===== config.mk =====
export PLATFORM = ihp-sg13g2
export DESIGN_NAME = clk_ratio_meter
export DESIGN_NICKNAME = d
export VERILOG_FILES = /design/src/rtl/clk_ratio_meter.sv
export SDC_FILE = /design/constraint.sdc
export NUM_CORES = 1
export LEC_CHECK = 0
export BUFFER_PORTS_ARGS = -buffer_cell sg13g2_buf_2
export CORE_ASPECT_RATIO = 0.75
export CORE_MARGIN = 17
export CORE_UTILIZATION = 40
export CTS_BUF_LIST = sg13g2_buf_4 sg13g2_buf_8
export CTS_CLUSTER_DIAMETER = 100
export DETAILED_ROUTE_END_ITERATION = 6
export GPL_TIMING_DRIVEN = 0
export PLACE_DENSITY_LB_ADDON = 0.12
export SYNTH_ARGS = -nofsm -noshare
export SYNTH_HDL_FRONTEND = slang
export SYNTH_SLANG_ARGS = --single-unit

===== constraint.sdc =====
create_clock -name clkin -period 2.4 [get_ports clkin]
set_input_delay 0.12 -clock clkin [delete_from_list [all_inputs] [get_ports clkin]]
set_output_delay 0.12 -clock clkin [all_outputs]
set_load 0.03 [all_outputs]

===== src/rtl/clk_ratio_meter.sv =====
// clk_ratio_meter: measures period and high time of an async clock
// in clkin cycles, with frequency lock and loss-of-clock flags.
module clk_ratio_meter #(
  parameter int CNT_W       = 16,
  parameter int SYNC_STAGES = 2,
  parameter int TIMEOUT     = 1024,
  parameter int LOCK_CNT    = 4,
  parameter int TOL         = 1
) (
  input  logic             clkin,
  input  logic             rst_n,
  input  logic             meas_en,
  input  logic             sig_in,
  output logic [CNT_W-1:0] period,
  output logic [CNT_W-1:0] high_time,
  output logic             period_valid,
  output logic             locked,
  output logic             lost
);

  localparam int MW = $clog2(LOCK_CNT + 1);

  localparam logic [CNT_W-1:0] CMAX  = '1;
  localparam logic [CNT_W-1:0] TO_V  = CNT_W'(TIMEOUT);
  localparam logic [CNT_W-1:0] TOL_V = CNT_W'(TOL);
  localparam logic [MW-1:0]    LCK_V = MW'(LOCK_CNT);

  typedef enum logic [1:0] {
    IDLE,
    WAIT_EDGE,
    MEASURE,
    LOST
  } state_t;

  state_t state;

  logic [SYNC_STAGES-1:0] sync_q;
  logic                   s;
  logic                   s_d;
  logic                   rise;
  logic                   fall;

  logic [CNT_W-1:0] pcnt;
  logic [CNT_W-1:0] hcnt;
  logic [CNT_W-1:0] diff;
  logic             in_tol;
  logic             tmo;

  logic [MW-1:0] match_cnt;
  logic [MW-1:0] match_nx;

  assign s    = sync_q[SYNC_STAGES-1];
  assign rise = s & ~s_d;
  assign fall = ~s & s_d;

  // Synchronize sig_in and keep one delayed copy for edge detect
  always_ff @(posedge clkin or negedge rst_n) begin
    if (!rst_n) begin
      sync_q <= '0;
      s_d    <= 1'b0;
    end else begin
      sync_q <= {sync_q[SYNC_STAGES-2:0], sig_in};
      s_d    <= s;
    end
  end

  // Period and high-time counters, restarted by each rising edge
  always_ff @(posedge clkin or negedge rst_n) begin
    if (!rst_n) begin
      pcnt <= '0;
      hcnt <= '0;
    end else if (state == IDLE) begin
      pcnt <= '0;
      hcnt <= '0;
    end else begin
      if (rise) begin
        pcnt <= CNT_W'(1);
      end else if (pcnt != CMAX) begin
        pcnt <= pcnt + CNT_W'(1);
      end
      if (rise) begin
        hcnt <= CNT_W'(1);
      end else if (s && hcnt != CMAX) begin
        hcnt <= hcnt + CNT_W'(1);
      end
    end
  end

  // Distance of the new period from the previous one
  always_comb begin
    diff = '0;
    if (pcnt >= period) begin
      diff = pcnt - period;
    end else begin
      diff = period - pcnt;
    end
  end

  assign in_tol   = (diff <= TOL_V);
  assign tmo      = (pcnt == TO_V);
  assign match_nx = (match_cnt == LCK_V) ?
                    match_cnt : match_cnt + MW'(1);

  // Measurement FSM with registered outputs
  always_ff @(posedge clkin or negedge rst_n) begin
    if (!rst_n) begin
      state        <= IDLE;
      period       <= '0;
      high_time    <= '0;
      period_valid <= 1'b0;
      locked       <= 1'b0;
      lost         <= 1'b0;
      match_cnt    <= '0;
    end else begin
      period_valid <= 1'b0;
      if (!meas_en) begin
        state     <= IDLE;
        locked    <= 1'b0;
        lost      <= 1'b0;
        match_cnt <= '0;
      end else begin
        unique case (state)
          IDLE: begin
            state <= WAIT_EDGE;
          end
          WAIT_EDGE: begin
            if (rise) begin
              state <= MEASURE;
            end else if (tmo) begin
              state     <= LOST;
              lost      <= 1'b1;
              locked    <= 1'b0;
              match_cnt <= '0;
            end
          end
          MEASURE: begin
            if (rise) begin
              period       <= pcnt;
              period_valid <= 1'b1;
              if (in_tol) begin
                match_cnt <= match_nx;
                if (match_nx == LCK_V) begin
                  locked <= 1'b1;
                end
              end else begin
                match_cnt <= '0;
                locked    <= 1'b0;
              end
            end else if (tmo) begin
              state     <= LOST;
              lost      <= 1'b1;
              locked    <= 1'b0;
              match_cnt <= '0;
            end
            if (fall) begin
              high_time <= hcnt;
            end
          end
          LOST: begin
            locked    <= 1'b0;
            match_cnt <= '0;
            if (rise) begin
              state <= MEASURE;
              lost  <= 1'b0;
            end
          end
        endcase
      end
    end
  end

endmodule

==> flow_summary.json, run 1 <==
{
  "ys_warn_count": 1,
  "place_congestion": 0.460,
  "drt_iter0_markers": 292,
  "drc": 0,
  "max-cap-violations": 0,
  "hold_violations": 0,
  "cts_sinks": 75,
  "timing.final.crit_share": 0.994,
  "rsz0062_at_grt": "yes",
  "power_density_nw_per_um2": 288,
  "nWellTaps": 0,
  "synthTopCellsByArea": "dfrbpq_1, o21ai_1, mux2_1",
  "start_util": 0.411,
  "grt_max_degree": 17,
  "syn_inst": 604,
  "ant_nets": 0,
  "cts_root_buffer": "buf_8",
  "finalNonFillerCells": 778,
  "synth_top_area_share": 0.398,
  "area_growth_pct": 21.7,
  "drive_gt1_frac": 0.180,
  "grt_use_total": 0.0810,
  "dp.cells": 677,
  "clockBufferDepth": 2,
  "io_pins": 39,
  "wirelength_um": 20800,
  "htreeDepth": 4,
  "first_pass_iters": 4,
  "cts_buffers": 17,
  "yosysSeqAreaShare": 0.398,
  "required_ns": 2.50,
  "slew_headroom": 0.842,
  "die_h_um": 165,
  "layout_min_cycle_time_ns": 2.39,
  "power_leakage_nw": 765,
  "status": "finished, violations left",
  "start_kind": "flip-flop",
  "syn_nets": 608,
  "fmax_mhz": 419,
  "setup_viol": 0,
  "antenna_found_initial": 0,
  "crit_path_end_kind": "flip-flop",
  "failed_checks": "max-fanout violations",
  "hold_path.class": "input port to flip-flop",
  "ys_seq_elements": 75,
  "vdd_drop_max_mv": 5.36,
  "hpwl_um": 14700,
  "diodes": 0,
  "crit_type": "flip-flop to flip-flop",
  "avgSynthCellArea_sq_um": 15.3,
  "cts_tree": "done",
  "drv_fanout": 1,
  "routedWlPerCell_um": 26.7,
  "grt_pass1_wl_um": 31900,
  "numPortBuffers": 38,
  "finalSetupTns_ns": 0,
  "via_per_inst": 6.14,
  "rows": 34,
  "clock_latency_ns": 0.23,
  "arrival_ns": 2.48,
  "power.total_mw": 3.23,
  "die_w_um": 209,
  "grt_pass1_vias": 5005,
  "whs_ns": 0.0816,
  "finalMaxSlewViolations": 0,
  "synth.largest_area_cell": "dfrbpq_1",
  "final_core_util": 0.500,
  "routed-via-count": 4777,
  "synth_area_sq_um": 9220,
  "overflow": 0,
  "worst_pin_slew_ns": 0.395,
  "core-area_sq_um": 22500,
  "nNetsFinal": 779,
  "path_clk_slew_ns": 0.03,
  "synth_cell_types": 35,
  "die-area_sq_um": 34600,
  "crit_fanout": 8,
  "fin_skew_ns": 0.00704
}
==> cell usage after synthesis <==
| master | instances |
|---|---|
| dfrbpq_1 | 75 |
| o21ai_1 | 56 |
| nand2_1 | 53 |
| nor2_1 | 52 |
| a21oi_1 | 39 |
| nand2b_1 | 30 |
| xnor2_1 | 28 |
| mux2_1 | 27 |
| inv_1 | 26 |
| nor2b_1 | 25 |
| nand3_1 | 24 |
| buf_1 | 23 |
| xor2_1 | 18 |
| and2_1 | 15 |
| nor3_1 | 13 |
| a221oi_1 | 11 |
| buf_2 | 9 |
| nand4_1 | 9 |
| buf_8 | 8 |
| mux2_2 | 8 |
| nor4_1 | 8 |
| nand3b_1 | 7 |
| a21o_1 | 6 |
| and3_1 | 6 |
| and4_1 | 5 |
| or2_1 | 5 |
| a22oi_1 | 4 |
| buf_16 | 3 |
| buf_4 | 2 |
| nor4_2 | 2 |
| or3_2 | 2 |
| or4_1 | 2 |
| nor2b_2 | 1 |
| or3_1 | 1 |
| or4_2 | 1 |
==> state kept, by name, indices dropped and copies added, names as in the netlist <==
name,count
state,2
sync_q,2
pcnt,16
match_cnt,3
high_time,16
locked,1
s_d,1
hcnt,16
lost,1
period,16
period_valid,1
==> cell usage in the layout (no fill, tap or decap), types with 27 or more instances in the layout <==
master | Yosys | routed
a21oi_1 | 39 | 31
buf_1 | 23 | 119
buf_2 | 9 | 49
buf_8 | 8 | 36
dfrbpq_1 | 75 | 64
inv_1 | 26 | 31
mux2_1 | 27 | 27
nand2_1 | 53 | 50
nand2b_1 | 30 | 28
nor2_1 | 52 | 52
o21ai_1 | 56 | 56
xnor2_1 | 28 | 28
==> per-layer routing <==
metal   wire length (um)  global-route usage  part of all wire  up-vias
Metal4               863             0.00335             0.042        4
Metal2              9640               0.187              0.46     2208
Metal3             10200               0.140              0.49      107
Metal5                54                   0            0.0026        -
Metal1                 -                   -                 -     2458
==> path summary, 6_finish.rpt <==
check	start	endpoint	slack [ns]	depth (start not counted)
setup / recovery	pcnt[11]$_DFFE_PN0P_	locked$_DFFE_PN0P_	0.01	18
hold / removal	meas_en	state[0]$_DFFE_PN0P_	0.08	2
setup reg to reg	pcnt[11]$_DFFE_PN0P_	locked$_DFFE_PN0P_	0.01	18
hold reg to reg	sync_q[0]$_DFF_PN0_	sync_q[1]$_DFF_PN0_	0.20	0
max in group asynchronous	rst_n	high_time[0]$_DFFE_PN0P_	1.37	5
min in group asynchronous	rst_n	period[9]$_DFFE_PN0P_	0.32	2
==> kinds of logic after synthesis <==
family	share of synthesized area
buffers and inverters	0.0807
DFF	0.398
AOI/OAI and AO/OA	0.124
xor gates and xnor gates	0.0724
muxes	0.0704
and+or+nand+nor	0.254
==> metrics by stage <==
stage / setup WS (ns) / cell area, sq um
after floorplan: 0.0450 / 9220
after global placement: -0.163 / 9570
after detailed placement: -0.669 / 9820
after CTS: -0.000814 / 11100
after global routing: -0.169 / 11200
final: 0.0143 / 11200
==> layout make-up <==
class                           count  area [sq um]
Multi-Input combinational cell    458          4900
Clock inverter                      5          27.2
Inverter                           26           142
Timing Repair Buffer              159          1480
Buffer                             38           573
Sequential cell                    75          3690
Fill cell                        1342         11200
Clock buffer                       17           401
==> worst max-delay path: stages (launching register included) <==
cell and delay (ns):
dfrbpq_2 0.20, buf_8 0.09, xnor2_1 0.10, buf_2 0.11, nand4_1 0.18, or2_1 0.16, or2_1 0.12, nand3_1 0.05
buf_4 0.11, buf_16 0.08, buf_16 0.06, buf_8 0.07, nand3_1 0.09, nand4_1 0.09, nand3_1 0.08, or4_2 0.28
nor4_2 0.20, nor2b_2 0.09, o21ai_1 0.09
==> timing repair <==
action / CTS / global route
endpoints found under the setup margin: 4 / 7
endpoints found under the hold margin: 1 / 0
hold buffers: 1 / 0
resized for setup: 51 / 36
setup buffers: 79 / 15
pin swaps: 33 / 36
gates cloned: 0 / 0
==> power by group <==
part / switching (mW) / internal (mW) / total, mW
clock network: 0.366 / 0.522 / 0.888
logic: 0.330 / 0.238 / 0.569
registers: 0.0292 / 1.75 / 1.78
No activity file was read; power rests on OpenSTA's default activity.
==> run 2, diff against run 1 <==
==> constraint.sdc (replaced) <==
create_clock -name clkin -period 1.92 [get_ports clkin]
set_input_delay 0.096 -clock clkin [delete_from_list [all_inputs] [get_ports clkin]]
set_output_delay 0.096 -clock clkin [all_outputs]
set_load 0.03 [all_outputs]
==> run 2 against run 1 <==
Effect of this change: the flow finishes with violations (max-fanout violations, negative setup slack); hold slack worse by 0.015 ns; clock power increased by 30%; sequential power grew 25%; routed wire length down 0.60%; sequential cell count unchanged; clock-buffer cell count unchanged; register-to-register slack worse by 0.59 ns; critical endpoint is now match_cnt[0]$_DFFE_PN0P_; maximum frequency shrank 4.3%; setup slack worse by 0.59 ns; utilization rose by 0.081 points; clock skew hardly changed; critical path type unchanged; die area unchanged.
==> flow_summary.json, run 2 (synthesis results as in run 1) <==
{
  "status": "finished, violations left",
  "failed_checks": "max-fanout violations, negative setup slack",
  "crit_fanout": 6,
  "wirelength_um": 20600,
  "final_common_cell": "buf_1",
  "antenna_found_initial": 0,
  "multiInputGateArea_sq_um": 4900,
  "finalSetupTns_ns": -2.26,
  "dp.cells": 677,
  "clockBufferDepth": 2,
  "slew_headroom": 0.872,
  "cts_sinks": 75,
  "drt_iter0_markers": 295,
  "max-cap-violations": 0,
  "power_leakage_nw": 768,
  "first_pass_iters": 5,
  "metal2_length_um": 9600,
  "cts_tree": "done",
  "routed-via-count": 4902,
  "fillers": 1330,
  "crit_type": "flip-flop to flip-flop",
  "hold_path.class": "input port to flip-flop",
  "nWellTaps": 0,
  "nNetsFinal": 779,
  "area_growth_pct": 21.9,
  "htreeDepth": 4,
  "start_kind": "flip-flop",
  "layout_min_cycle_time_ns": 2.49,
  "hold_violations": 0,
  "setup_viol": 4,
  "worst_pin_slew_ns": 0.322,
  "drv_fanout": 1,
  "required_ns": 2.02,
  "fin_skew_ns": 0.00717,
  "grt_use_total": 0.0810,
  "cts_root_buffer": "buf_8",
  "grt_pass1_vias": 4938,
  "grt_pass1_wl_um": 31800,
  "arrival_ns": 2.59,
  "ant_nets": 0,
  "hpwl_um": 14900,
  "start_util": 0.411,
  "drive_gt1_frac": 0.188,
  "rows": 34,
  "diodes": 0,
  "vdd_drop_max_mv": 9.80,
  "fmax_mhz": 401,
  "io_pins": 39,
  "finalMaxSlewViolations": 0,
  "numPortBuffers": 38,
  "rsz0062_at_grt": "yes",
  "ff2ff_setup_slack_ns": -0.57,
  "metal3_length_um": 9910,
  "place_congestion": 0.461,
  "clock_latency_ns": 0.23,
  "cts_buffers": 17,
  "seqCellArea_sq_um": 3700,
  "core-area_sq_um": 22500,
  "drc": 0,
  "crit_path_end_kind": "flip-flop",
  "path_clk_slew_ns": 0.03,
  "timing.final.crit_share": 1.30,
  "via_per_inst": 6.22,
  "finalNonFillerCells": 788,
  "routedWlPerCell_um": 26.2,
  "power_density_nw_per_um2": 363,
  "layout_common_cells": "buf_1, dfrbpq_1, o21ai_1",
  "wl_metal4_um": 956,
  "die_h_um": 165,
  "die-area_sq_um": 34600,
  "die_w_um": 209,
  "grt_max_degree": 17,
  "overflow": 0,
  "layout_setup_ws_ns": -0.574
}
==> run 2: cell count changes in the layout (fill, tap and decap cells not counted), moves of 3 or more <==
cell,change
buf_1,-3
a21oi_1,+4
buf_2,+5
inv_1,+10
a21oi_2,-4
==> run 2: per-stage QoR <==
| step | util | instance area, sq um | hold WS [ns] | total power, mW | setup slack [ns] |
|---|---|---|---|---|---|
| floorplan | - | 9240 | 0.128 | 2.67 | -0.336 |
| global placement | 0.427 | 9580 | 0.188 | 2.84 | -0.635 |
| detailed placement | 0.438 | 9840 | 0.187 | 2.86 | -1.11 |
| CTS | 0.488 | 11000 | 0.0423 | 4.05 | -0.505 |
| global route | 0.501 | 11200 | 0.0436 | 4.25 | -0.704 |
| finish | 0.501 | 11200 | 0.0662 | 4.09 | -0.574 |
==> run 2: final cells by class <==
class                           instances  area share
Inverter                               26      0.0126
Clock buffer                           17      0.0357
Sequential cell                        75       0.329
Multi-Input combinational cell        458       0.436
Clock inverter                         15     0.00726
Timing Repair Buffer                  159       0.131
Buffer                                 38      0.0492
==> run 2: critical path: stages, from the launching register on <==
cell      delay (ns)
dfrbpq_2        0.20
buf_16          0.08
xnor2_1         0.16
buf_2           0.13
nand4_1         0.16
or2_1           0.16
or2_1           0.12
nand3_1         0.04
buf_4           0.11
buf_16          0.08
buf_16          0.07
mux2_2          0.17
xnor2_1         0.08
nand4_1         0.17
or4_1           0.23
nor4_2          0.19
nor2b_2         0.09
o21ai_1         0.11
==> run 2: per-layer routing <==
layer	vias to the layer above	share of wire	GRT usage
Metal5	-	0.0088	0.00109
Metal4	13	0.046	0.000536
Metal3	174	0.48	0.140
Metal2	2243	0.46	0.188
Metal1	2472	-	-
==> run 2: report_power, final <==
group	internal, mW	switching (mW)	total [mW]
Clock	0.668	0.480	1.15
Combinational	0.300	0.415	0.714
Sequential	2.18	0.0381	2.22
==> run 2: path summary, 6_finish.rpt <==
| path | from | end | cells after the start |
|---|---|---|---|
| max | period[11]$_DFFE_PN0P_ | match_cnt[0]$_DFFE_PN0P_ | 17 |
| max in group asynchronous | rst_n | high_time[0]$_DFFE_PN0P_ | 5 |
| min in group asynchronous | rst_n | period[9]$_DFFE_PN0P_ | 2 |
| min reg2reg | sync_q[0]$_DFF_PN0_ | sync_q[1]$_DFF_PN0_ | 0 |
| max reg2reg | period[11]$_DFFE_PN0P_ | match_cnt[0]$_DFFE_PN0P_ | 17 |
| min | meas_en | state[0]$_DFFE_PN0P_ | 2 |
==> run 2: what timing repair did <==
| item | CTS | global route |
|---|---|---|
| endpoints found under the setup margin | 13 | 15 |
| setup buffers | 57 | 34 |
| resized for setup | 47 | 28 |
| hold buffers | 1 | 0 |
| hold endpoints to repair | 1 | 0 |
| pin swaps | 27 | 35 |
==> run 3, diff against run 2 <==
--- a/config.mk
+++ b/config.mk
@@ -8,7 +8,7 @@
 export BUFFER_PORTS_ARGS = -buffer_cell sg13g2_buf_2
 export CORE_ASPECT_RATIO = 0.75
 export CORE_MARGIN = 17
-export CORE_UTILIZATION = 40
+export CORE_UTILIZATION = 50
 export CTS_BUF_LIST = sg13g2_buf_4 sg13g2_buf_8
 export CTS_CLUSTER_DIAMETER = 100
 export DETAILED_ROUTE_END_ITERATION = 6
==> run 3 against run 2 <==
Effect of this change: the flow still finishes with violations (max-fanout violations, negative setup slack); total power decreased by 1.5%; hold slack got worse by 0.0057 ns; highest routed layer unchanged; clock-buffer cell count unchanged; global-route usage is 1.1 points higher; critical endpoint is now locked$_DFFE_PN0P_.
==> flow_summary.json, run 3 (synthesis results as in run 1) <==
{
  "status": "finished, violations left",
  "failed_checks": "max-fanout violations, negative setup slack",
  "drc": 0,
  "core-area_sq_um": 17700,
  "reg2regPathDepth": 17,
  "hold_violations": 0,
  "nWellTaps": 0,
  "dpl_worst_slack_ns": -1.10,
  "critPathLaunch": "period[15]$_DFFE_PN0P_",
  "layout_setup_ws_ns": -0.549,
  "htreeDepth": 4,
  "rsz0062_at_grt": "yes",
  "first_pass_iters": 4,
  "wirelength_um": 19800,
  "drt_iter0_markers": 394,
  "die_w_um": 191,
  "drive_gt1_frac": 0.183,
  "layout_min_cycle_time_ns": 2.47,
  "holdPathStages": 2,
  "die-area_sq_um": 28900,
  "clockBufferDepth": 2,
  "start_util": 0.520,
  "area_growth_pct": 21.5,
  "final_common_cell": "buf_1",
  "cpMostUsedCell": "buf_16",
  "required_ns": 2.02,
  "ant_nets": 0,
  "cts_tree": "done",
  "p_seq_frac": 0.553,
  "timing.final.crit_share": 1.29,
  "path_delay_family": "simple AND/OR/NAND/NOR gates",
  "cts_root_buffer": "buf_8",
  "power_density_nw_per_um2": 359,
  "path_clk_slew_ns": 0.03,
  "grt_max_degree": 17,
  "hold_path.class": "input port to flip-flop",
  "max-cap-violations": 0,
  "grt_pass1_vias": 5019,
  "crit_fanout": 8,
  "fin_skew_ns": 0.0144,
  "hpwl_um": 14300,
  "grt_pass1_wl_um": 31500,
  "vdd_drop_max_mv": 4.24,
  "hold_path_startpoint": "meas_en",
  "wl_metal4_um": 698,
  "die_h_um": 152,
  "overflow": 0,
  "metal2_length_um": 9410,
  "r2r-start": "period[15]$_DFFE_PN0P_",
  "crit_type": "flip-flop to flip-flop",
  "finalMaxSlewViolations": 0,
  "layout_common_cells": "buf_1, dfrbpq_1, o21ai_1",
  "power_leakage_nw": 483,
  "routed-via-count": 4892,
  "p_int_mw": 3.13,
  "numPortBuffers": 38,
  "slew_headroom": 0.884,
  "rows": 30,
  "cp_num_buf_inv": 5,
  "worst_pin_slew_ns": 0.290,
  "clock_latency_ns": 0.24,
  "min_to": "state[0]$_DFFE_PN0P_",
  "diodes": 0,
  "switchingPower_mw": 0.893,
  "setup_viol": 4,
  "nNetsFinal": 782,
  "fillers": 913,
  "drv_fanout": 1,
  "metal3_length_um": 9560,
  "arrival_ns": 2.57,
  "whs_ns": 0.0605,
  "ff2ff_setup_slack_ns": -0.55,
  "r2r_end": "locked$_DFFE_PN0P_",
  "crit_path_end_kind": "flip-flop",
  "io_pins": 39,
  "multiInputGateArea_sq_um": 4910,
  "place_congestion": 0.475,
  "antenna_found_initial": 0,
  "power_frac_comb": 0.177,
  "fmax_mhz": 405,
  "via_per_inst": 6.26,
  "cts_sinks": 75,
  "max_stage_delay_ns": 0.27,
  "final_core_util": 0.631,
  "power_frac_clock": 0.271,
  "path_cells": "xnor2_1, nand4_1, o21ai_1, a22oi_1, buf_8, buf_16, nand3_1, buf_4, buf_16, buf_16, mux2_2, xnor2_1, nand4_1, or4_1, nor4_2, nor2b_2, o21ai_1",
  "routedWlPerCell_um": 25.3,
  "cts_buffers": 17,
  "start_kind": "flip-flop",
  "slowest_stage": "or4_1",
  "grt_use_total": 0.0922,
  "p_sw_frac": 0.222,
  "seqCellArea_sq_um": 3690
}
run 3: cell type report:
cell class	instances	area share
buffer	41	0.0520
clock buffer	17	0.0358
clock inverter	5	0.00243
inverter	26	0.0126
multi-input combinational	458	0.438
sequential	75	0.330
timing repair buffer	159	0.130
run 3: worst max path at each step:
stage,endpoint,cells past startpoint
final,locked$_DFFE_PN0P_,17
after global routing,locked$_DFFE_PN0P_,18
after CTS,match_cnt[2]$_DFFE_PN0P_,15
after detailed placement,match_cnt[2]$_DFFE_PN0P_,19
after global placement,match_cnt[2]$_DFFE_PN0P_,15
after floorplan,locked$_DFFE_PN0P_,14
run 3: worst reg2reg max path: cells and delay by family (launching register included):
| family | cells | stage delay, ns |
|---|---|---|
| AND/OR/NAND/NOR | 6 | 0.92 |
| flip-flops | 1 | 0.25 |
| multiplexers | 1 | 0.17 |
| buffers and inverters | 5 | 0.44 |
| AO/OA/AOI/OAI | 3 | 0.32 |
| XOR/XNOR | 2 | 0.23 |
run 3: power by group through the flow:
stage                     clock network (mW)  registers [mW]  logic [mW]
final                                   1.09            2.22       0.711
after global routing                    1.18            2.23       0.766
after CTS                               1.11            2.22       0.674
after detailed placement                   0            2.24       0.619
after global placement                     0            2.24       0.596
after floorplan                            0            2.27       0.401
run 3: per-layer routing:
metal	share of wire	vias to the layer above	GRT usage
Metal5	0.0059	-	0
Metal2	0.48	2259	0.207
Metal1	-	2477	-
Metal4	0.035	9	0.00106
Metal3	0.48	147	0.164
run 3: per-stage QoR:
step / instances / area (sq um) / total power, mW / setup TNS [ns]
global route: 781 / 11200 / 4.17 / -2.75
detailed placement: 677 / 9840 / 2.85 / -6.22
finish: 781 / 11200 / 4.02 / -2.18
global placement: 642 / 9580 / 2.83 / -2.92
floorplan: 604 / 9240 / 2.67 / -1.35
CTS: 764 / 11000 / 4.00 / -1.82
run 3: what timing repair did:
item                                    CTS  global route
setup buffers                            66            23
endpoints found under the setup margin   13            15
hold buffers                              1             0
endpoints found under the hold margin     1             0
gates resized for setup                  49            26
pin swaps                                30            34
